==> src/rtl/seq_addsub.sv <==
// Multi-cycle adder/subtractor: ripples carry/borrow through a register, CHUNK bits per clock,
// least-significant chunk first, with start/busy/done handshake and branch flags.
module seq_addsub #(
   parameter int WIDTH = 32,
   parameter int CHUNK = 8
) (
   input  logic             clk,
   input  logic             reset,
   input  logic             start,
   input  logic             sub,
   input  logic [WIDTH-1:0] x,
   input  logic [WIDTH-1:0] y,
   input  logic             cin,
   output logic [WIDTH-1:0] result,
   output logic             cout,
   output logic             ovf,
   output logic             zero,
   output logic             busy,
   output logic             done
);

   localparam int N  = WIDTH / CHUNK;
   localparam int CW = (N > 1) ? $clog2(N) : 1;
   localparam logic [CW-1:0] LAST = CW'(N - 1);

   typedef enum logic {IDLE, RUN} state_t;

   state_t           state;
   logic [CW-1:0]    cnt;
   logic [WIDTH-1:0] xr;
   logic [WIDTH-1:0] yr;
   logic [WIDTH-1:0] acc;
   logic [WIDTH-1:0] acc_nxt;
   logic             subr;
   logic             carry;
   logic [CHUNK-1:0] xk;
   logic [CHUNK-1:0] yk;
   logic [CHUNK:0]   sk;

   function automatic logic [CHUNK:0] chunk_add(input logic [CHUNK-1:0] a,
                                                input logic [CHUNK-1:0] b,
                                                input logic             c);
      return {1'b0, a} + {1'b0, b} + {{CHUNK{1'b0}}, c};
   endfunction

   // yb is the effective (already inverted for subtract) second operand MSB
   function automatic logic ovf_flag(input logic xm, input logic yb, input logic rm);
      return (xm == yb) && (rm != xm);
   endfunction

   // Subtraction runs as x + ~y + ~bin, so the chain always holds a true add-carry
   always_comb begin
      xk      = xr[int'(cnt)*CHUNK +: CHUNK];
      yk      = yr[int'(cnt)*CHUNK +: CHUNK];
      sk      = chunk_add(xk, yk, carry);
      acc_nxt = acc;
      acc_nxt[int'(cnt)*CHUNK +: CHUNK] = sk[CHUNK-1:0];
   end

   always_ff @(posedge clk) begin
      if (reset) begin
         state  <= IDLE;
         cnt    <= '0;
         busy   <= 1'b0;
         done   <= 1'b0;
         result <= '0;
         cout   <= 1'b0;
         ovf    <= 1'b0;
         zero   <= 1'b0;
      end else begin
         done <= 1'b0;
         case (state)
            IDLE: begin
               if (start) begin
                  xr    <= x;
                  yr    <= sub ? ~y : y;
                  subr  <= sub;
                  carry <= sub ^ cin;
                  cnt   <= '0;
                  busy  <= 1'b1;
                  state <= RUN;
               end
            end
            RUN: begin
               acc   <= acc_nxt;
               carry <= sk[CHUNK];
               if (cnt == LAST) begin
                  // Final chunk: publish result and flags together with done
                  result <= acc_nxt;
                  cout   <= subr ^ sk[CHUNK];
                  ovf    <= ovf_flag(xr[WIDTH-1], yr[WIDTH-1], acc_nxt[WIDTH-1]);
                  zero   <= ~|acc_nxt;
                  busy   <= 1'b0;
                  done   <= 1'b1;
                  cnt    <= '0;
                  state  <= IDLE;
               end else begin
                  cnt <= cnt + 1'b1;
               end
            end
            default: state <= IDLE;
         endcase
      end
   end

endmodule

==> config.mk <==
export PLATFORM = ihp-sg13g2
export DESIGN_NAME = seq_addsub
export DESIGN_NICKNAME = d
export VERILOG_FILES = /design/src/rtl/seq_addsub.sv
export SDC_FILE = /design/constraint.sdc
export NUM_CORES = 1
export LEC_CHECK = 0
export BUFFER_PORTS_ARGS = -buffer_cell sg13g2_buf_2
export CAP_MARGIN = 20
export CORE_ASPECT_RATIO = 0.7
export CORE_UTILIZATION = 50
export CTS_BUF_LIST = sg13g2_buf_2
export CTS_CLUSTER_SIZE = 5
export DETAILED_ROUTE_END_ITERATION = 7
export GPL_TIMING_DRIVEN = 0
export PLACE_DENSITY = 0.73
export REMOVE_ABC_BUFFERS = 1
export SLEW_MARGIN = 20
export SYNTH_ARGS = -nofsm -noshare
export SYNTH_HDL_FRONTEND = slang
export SYNTH_SLANG_ARGS = --single-unit
==> constraint.sdc <==
create_clock -name clk -period 2.5 [get_ports clk]
set_clock_uncertainty 0.05 [all_clocks]
set_input_delay 0 -clock clk [delete_from_list [all_inputs] [get_ports clk]]
set_output_delay 0 -clock clk [all_outputs]
set_load 0.01 [all_outputs]
==> metrics.txt, run 1 <==
status finished, violations left; tap cells 0; #FFs+latches synth 131; design area 15,100 um2; fmax 0.421 GHz; Metal4 wire len 301 um; min Tclk post-route 2370 ps; hold crit path type input pin to flip-flop; Initial DRT Pass Iterations 4; vias in the first global route 5,522; Iter 0 DRT Violations 256; Clk Latency, worst-skew pair 410 ps; failing checks fanout limit; Post-Route WL 23,200 um; total power 5.54 mW; CTS tree done; initial antenna violation count 0; relative slew slack 85.0%; top-level I/O count 106; CP cell instances buf_1 -> buf_2 -> mux4_1 -> a22oi_1 -> nand2_1 -> a21oi_2 -> nor3_1 -> nor4_2 -> a21oi_2 -> xor2_1 -> buf_2 -> nand4_1 -> o21ai_1; Die Wd 217 um; Seq. cell area 6420 um2; Lkg Pwr 571 nW; core area 22,700 um2; cell count after synthesis 580; DRC violations left 0; final RePlAce weighted congestion 0.537; crit-path max cell delay 370 ps; CTS root buffer buf_2; fin crit share 94.9%; gr usage total 8.84%; Filler Cell Count 1,081; Final ANT Viol Nets 0; # rows 33; pre-CTS setup slack -121 ps; largest net degree at the start of global routing 17; CP Launch Type flip-flop; Worst-path clk slew 60 ps; drt via density 5.28; die height 163 um; CTS Buffer Depth 3; # clock sinks 131; pwr/cell area 366 nW/um2; Post-Syn Area per Cell 20.1 um2; Multi-input gate area 4620 um2; mapped cell area 11,600 um2; fraction of layout cells with a size suffix above 1 17.8%; MaxCap Viol Count 0; GR Overflow Total 0; VDD IR max 5.66 mV; hpwl dp 17,300 um; WL Metal2 12,200 um; Crit Path Category flip-flop to flip-flop; H-tree Lvls 5; port buffer count 105; Final Net Count 1,026; Hold Fails Final Rpt 0; Seq/Total Area, Yosys 55.1%; first-pass GRT wire length 36,400 um; total CTS buffers 49; Critical Path Fanout Max 8; # diodes 0; count of final setup violators 0; CP required 2730 ps; Critical Path Sink Type flip-flop; DR vias 5,062; Synth warnings 1; max-fanout violation count 1; synthesis-to-layout area growth 29.9%; max-slew violations 0; Starting Density 51.3%; routed wl Metal3 10,700 um; setup ws final 127 ps; count of different cell masters after synthesis 33; drt wl/cell 24.2 um; Top Layer Used Metal4; Worst Max-Slew Pin Slew 376 ps; slowest CP cell mux4_1; Die Area 35,400 um2; Arr. time, crit path 2600 ps; dpl cell area 13,500 um2
==> cell families (layout without fill, tap and decap cells) <==
| family | Yosys count | count (layout) | synth area share (%) |
|---|---|---|---|
| buf+inv | 66 | 314 | 5.16 |
| flops | 131 | 131 | 55.1 |
| other cells | 1 | 131 | 0.0623 |
| mux | 69 | 69 | 13.3 |
| xor+xnor | 51 | 51 | 6.36 |
| simple gates | 152 | 152 | 10.6 |
| compound gates | 110 | 110 | 9.39 |
==> metrics by stage <==
step                      instances  TNS, ps  hold WS, ps  utilization [%]
after floorplan                 673   -33270         2.72                -
after global placement          778   -89340          139             57.8
after detailed placement        830     -207          140             59.4
after CTS                       950        0         62.4             66.4
after global routing            958    -25.2         19.5             66.7
final                           958        0         82.4             66.7
==> state kept, by name, summed over array words and instances, names as in the netlist <==
| name | flops |
|---|---|
| done | 1 |
| ovf | 1 |
| state | 1 |
| cout | 1 |
| yr | 32 |
| zero | 1 |
| busy | 1 |
| cnt | 2 |
| subr | 1 |
| result | 32 |
| xr | 32 |
| carry | 1 |
| acc | 25 |
==> what timing repair did <==
action	CTS	global route
hold buffers	68	0
endpoints found under the hold margin	73	0
endpoints found under the setup margin	4	2
gates resized for setup	5	1
pin swaps	0	1
setup buffers	0	8
==> cells in the mapped netlist <==
cell type	number	area, um2
a21o_1	7	88.9
a21oi_1	55	499
a21oi_2	5	72.6
a221oi_1	1	14.5
a22oi_1	21	228
and2_1	8	72.6
and3_1	1	12.7
buf_1	31	225
buf_16	3	136
buf_8	3	70.8
dfrbpq_1	131	6420
inv_1	27	147
inv_4	2	21.8
mux2_1	54	980
mux4_1	15	572
nand2_1	44	319
nand2b_1	9	81.6
nand3_1	4	36.3
nand4_1	2	21.8
nor2_1	57	414
nor2b_1	4	36.3
nor2b_2	1	12.7
nor3_1	12	109
nor3_2	1	16.3
nor4_1	2	21.8
nor4_2	1	21.8
o21ai_1	21	191
or2_1	4	36.3
or2_2	1	10.9
or4_1	1	14.5
tiehi	1	7.26
xnor2_1	45	653
xor2_1	6	87.1
==> cell type report <==
| class | instances | area share (%) |
|---|---|---|
| tie | 131 | 6.28 |
| multi-input combinational | 382 | 30.5 |
| timing repair buffer | 233 | 16.6 |
| inverter | 29 | 1.11 |
| clock inverter | 3 | 0.108 |
| clock buffer | 49 | 2.94 |
| sequential | 131 | 42.4 |
==> critical path, delay by kind of cell (launching register included) <==
kind | cells | cell delay [ps]
compound gates | 4 | 520
xor+xnor | 1 | 140
buf+inv | 3 | 500
flops | 1 | 180
mux | 1 | 370
simple gates | 4 | 460
==> power by group <==
part	switching (mW)	internal, mW	total, mW
sequential	0.174	3.30	3.47
combinational	0.611	0.549	1.16
clock	0.521	0.388	0.909
==> layout by cell type, fill, tap and decap left out, drive strengths merged <==
| cell type | count |
|---|---|
| buf | 214 |
| dfrbpq | 131 |
| tiehi | 131 |
| dlygate4sd3 | 68 |
| a21oi | 60 |
| nor2 | 57 |
| mux2 | 54 |
| xnor2 | 45 |
| nand2 | 44 |
| inv | 32 |
| o21ai | 21 |
| a22oi | 21 |
| mux4 | 15 |
| nor3 | 13 |
| nand2b | 9 |
| and2 | 8 |
| a21o | 7 |
| xor2 | 6 |
| nor2b | 5 |
| or2 | 5 |
| nand3 | 4 |
| nor4 | 3 |
| nand4 | 2 |
| and3 | 1 |
| or4 | 1 |
| a221oi | 1 |
==> routing by layer <==
layer | GRT usage [%] | vias to the layer above
Metal1 | - | 2714
Metal2 | 21.3 | 2277
Metal3 | 14.8 | 71
Metal4 | 0 | 0
Metal5 | 0 | -
==> final timing paths <==
kind / slack [ps] / depth (start not counted) / from / end
setup / recovery: 130 / 13 / cnt[1]$_SDFFE_PP0P_ / zero$_SDFFE_PP0P_
hold / removal: 80 / 3 / x[14] / xr[14]$_DFFE_PP_
hold reg to reg: 250 / 2 / result[21]$_SDFFE_PP0P_ / result[21]$_SDFFE_PP0P_
setup reg to reg: 130 / 13 / cnt[1]$_SDFFE_PP0P_ / zero$_SDFFE_PP0P_
Power figures use the tool's default switching activity.
==> run 2: changes to the inputs <==
- SETUP_SLACK_MARGIN: not set -> 0.4
==> metrics.txt, run 2 (same netlist as run 1, synthesis figures left out) <==
status finished, violations left (unchanged); failing checks fanout limit (unchanged); min Tclk post-route 2090 ps (was 2370 ps); first-pass GRT wire length 37,200 um (was 36,400 um); # diodes 0 (unchanged); Final ANT Viol Nets 0 (unchanged); Iter 0 DRT Violations 251 (was 256); CP Launch Type flip-flop (unchanged); Die Area 35,400 um2 (unchanged); synthesis-to-layout area growth 34.6% (was 29.9%); Hold Fails Final Rpt 0 (unchanged); GR Overflow Total 0 (unchanged); RSZ-0062 raised after global routing true; Gate power share 23.1% (was 20.9%); vias in the first global route 5,618 (was 5,522); Worst-path clk slew 50 ps (was 60 ps); Worst Max-Slew Pin Slew 370 ps (was 376 ps); # rows 33 (unchanged); fraction of layout cells with a size suffix above 1 19.0% (was 17.8%); Critical Path Sink Type flip-flop (unchanged); most used routing layer Metal2 (unchanged); commonest non-fill, non-tap cell in the layout buf_2 (unchanged); Flop pwr share 61.0% (was 62.7%); VDD IR max 2.86 mV (was 5.66 mV); port buffer count 105 (unchanged); CTS Buffer Depth 3 (unchanged); core area 22,700 um2 (unchanged); largest net degree at the start of global routing 17 (unchanged); Clk Latency, worst-skew pair 420 ps (was 410 ps); GR Util Metal2 21.9% (was 21.3%); pwr/cell area 363 nW/um2 (was 366 nW/um2); hold crit path type input pin to flip-flop (unchanged); Sw Share 23.9% (was 23.6%); Final Net Count 1,069 (was 1,026); Die Wd 217 um (unchanged); CTS tree done (unchanged); Arr. time, crit path 2340 ps (was 2600 ps); Pint 4.34 mW (was 4.23 mW); Initial DRT Pass Iterations 4 (unchanged); Metal3 Usage GRT 15.0% (was 14.8%); Metal4 Track Usage GR 0.0384% (was 0%); drt wl/cell 23.9 um (was 24.2 um); Starting Density 51.3% (unchanged); total CTS buffers 49 (unchanged); final RePlAce weighted congestion 0.537 (unchanged); fmax 0.478 GHz (was 0.421 GHz); Post-Route WL 23,900 um (was 23,200 um); tap cells 0 (unchanged); count of final setup violators 0 (unchanged); MaxCap Viol Count 0 (unchanged); max-slew violations 0 (unchanged); top-level I/O count 106 (unchanged); # clock sinks 131 (unchanged); initial antenna violation count 0 (unchanged); gr usage total 9.03% (was 8.84%); relative slew slack 85.3% (was 85.0%); die height 163 um (unchanged); Critical Path Fanout Max 6 (was 8); Crit Path Category flip-flop to flip-flop (unchanged); top flop regs result (32), xr (32), yr (32) (unchanged); clock power share 16.0% (was 16.4%); hpwl dp 17,300 um (unchanged); DRC violations left 0 (unchanged); CTS root buffer buf_2 (unchanged); CP required 2740 ps (was 2730 ps); switching power total 1.36 mW (was 1.31 mW); H-tree Lvls 5 (unchanged); Setup TNS 0 ps (unchanged); DR vias 5,230 (was 5,062); drt via density 5.22 (was 5.28); max-fanout violation count 1 (unchanged); Lkg Pwr 552 nW (was 571 nW); commonest cells after routing, fill and taps aside buf_2 (163), tiehi (131), dfrbpq_1 (130) (was buf_2 (159), dfrbpq_1 (131), tiehi (131)); number of cells after detailed placement 830 (unchanged); fin crit share 83.8% (was 94.9%); Layout Cells excl Fill 1,001 (was 958)
[run 2: cell count changes in the layout (fill, tap and decap cells not counted), moves of 2 or more]
cell and change:
buf_2 +4, nor2_1 -2, nor3_1 -3, buf_8 +2
nor3_2 +3, buf_1 +33, nor2_2 +2, buf_16 +4
[run 2: per-layer routing]
| metal | vias to the layer above | part of all wire (%) | routed length (um) |
|---|---|---|---|
| Metal3 | 68 | 46 | 10900 |
| Metal1 | 2801 | - | - |
| Metal2 | 2361 | 53 | 12700 |
| Metal4 | 0 | 1.1 | 274 |
| Metal5 | - | 0 | 0 |
[run 2: worst max-delay path, stage by stage, from the launching register on]
cell and delay, ps:
dfrbpq_1 200, buf_8 90, buf_16 80, mux4_1 280, a21oi_2 100, nand3_1 110
a21oi_2 130, buf_1 110, buf_1 70, buf_1 70, buf_1 60, buf_2 80
nor2_2 30, nand2_1 40, and2_1 100, xnor2_1 90, buf_2 120, and2_1 100
a21o_1 60
[run 2: final timing paths]
check                      startpoint                 endpoint  slack [ps]  cells past startpoint
setup / recovery  cnt[1]$_SDFFE_PP0P_  result[29]$_SDFFE_PP0P_         410                     18
hold / removal                  x[14]         xr[14]$_DFFE_PP_          80                      3
setup reg to reg  cnt[1]$_SDFFE_PP0P_  result[29]$_SDFFE_PP0P_         410                     18
hold reg to reg      ovf$_SDFFE_PP0P_         ovf$_SDFFE_PP0P_         250                      2
[run 2: power groups by stage]
stage | logic (mW) | clock network [mW] | registers, mW
global route | 1.45 | 1.03 | 3.50
finish | 1.32 | 0.910 | 3.47
global placement | 1.00 | 0 | 3.51
floorplan | 0.771 | 0 | 3.45
detailed placement | 1.04 | 0 | 3.51
CTS | 1.17 | 0.919 | 3.47
[run 2: cell type report]
| class | instances | area (um2) |
|---|---|---|
| tie cells | 131 | 951 |
| repair buffers | 276 | 3020 |
| fillers | 1031 | 7010 |
| multi-input cells | 382 | 4660 |
| clock inverters | 3 | 16.3 |
| inverters | 29 | 171 |
| clock buffers | 49 | 445 |
| flip-flops and latches | 131 | 6420 |
[run 2: what timing repair did]
action	CTS	global route
hold endpoints to repair	73	0
endpoints found under the setup margin	21	15
pin swaps	10	18
setup buffers	20	31
hold buffers	68	0
gates resized for setup	23	14
[run 2: per-stage QoR]
stage | power, mW | hold slack [ps] | util [%] | setup slack, ps | cell area [um2]
after global placement | 4.51 | 139 | 57.8 | -1390 | 13100
after global routing | 5.97 | 20.8 | 69.1 | 275 | 15700
after floorplan | 4.22 | 2.72 | - | -551 | 12200
after CTS | 5.56 | 62.4 | 67.7 | 397 | 15400
after detailed placement | 4.55 | 140 | 59.4 | -121 | 13500
final | 5.70 | 80.4 | 69.1 | 406 | 15700
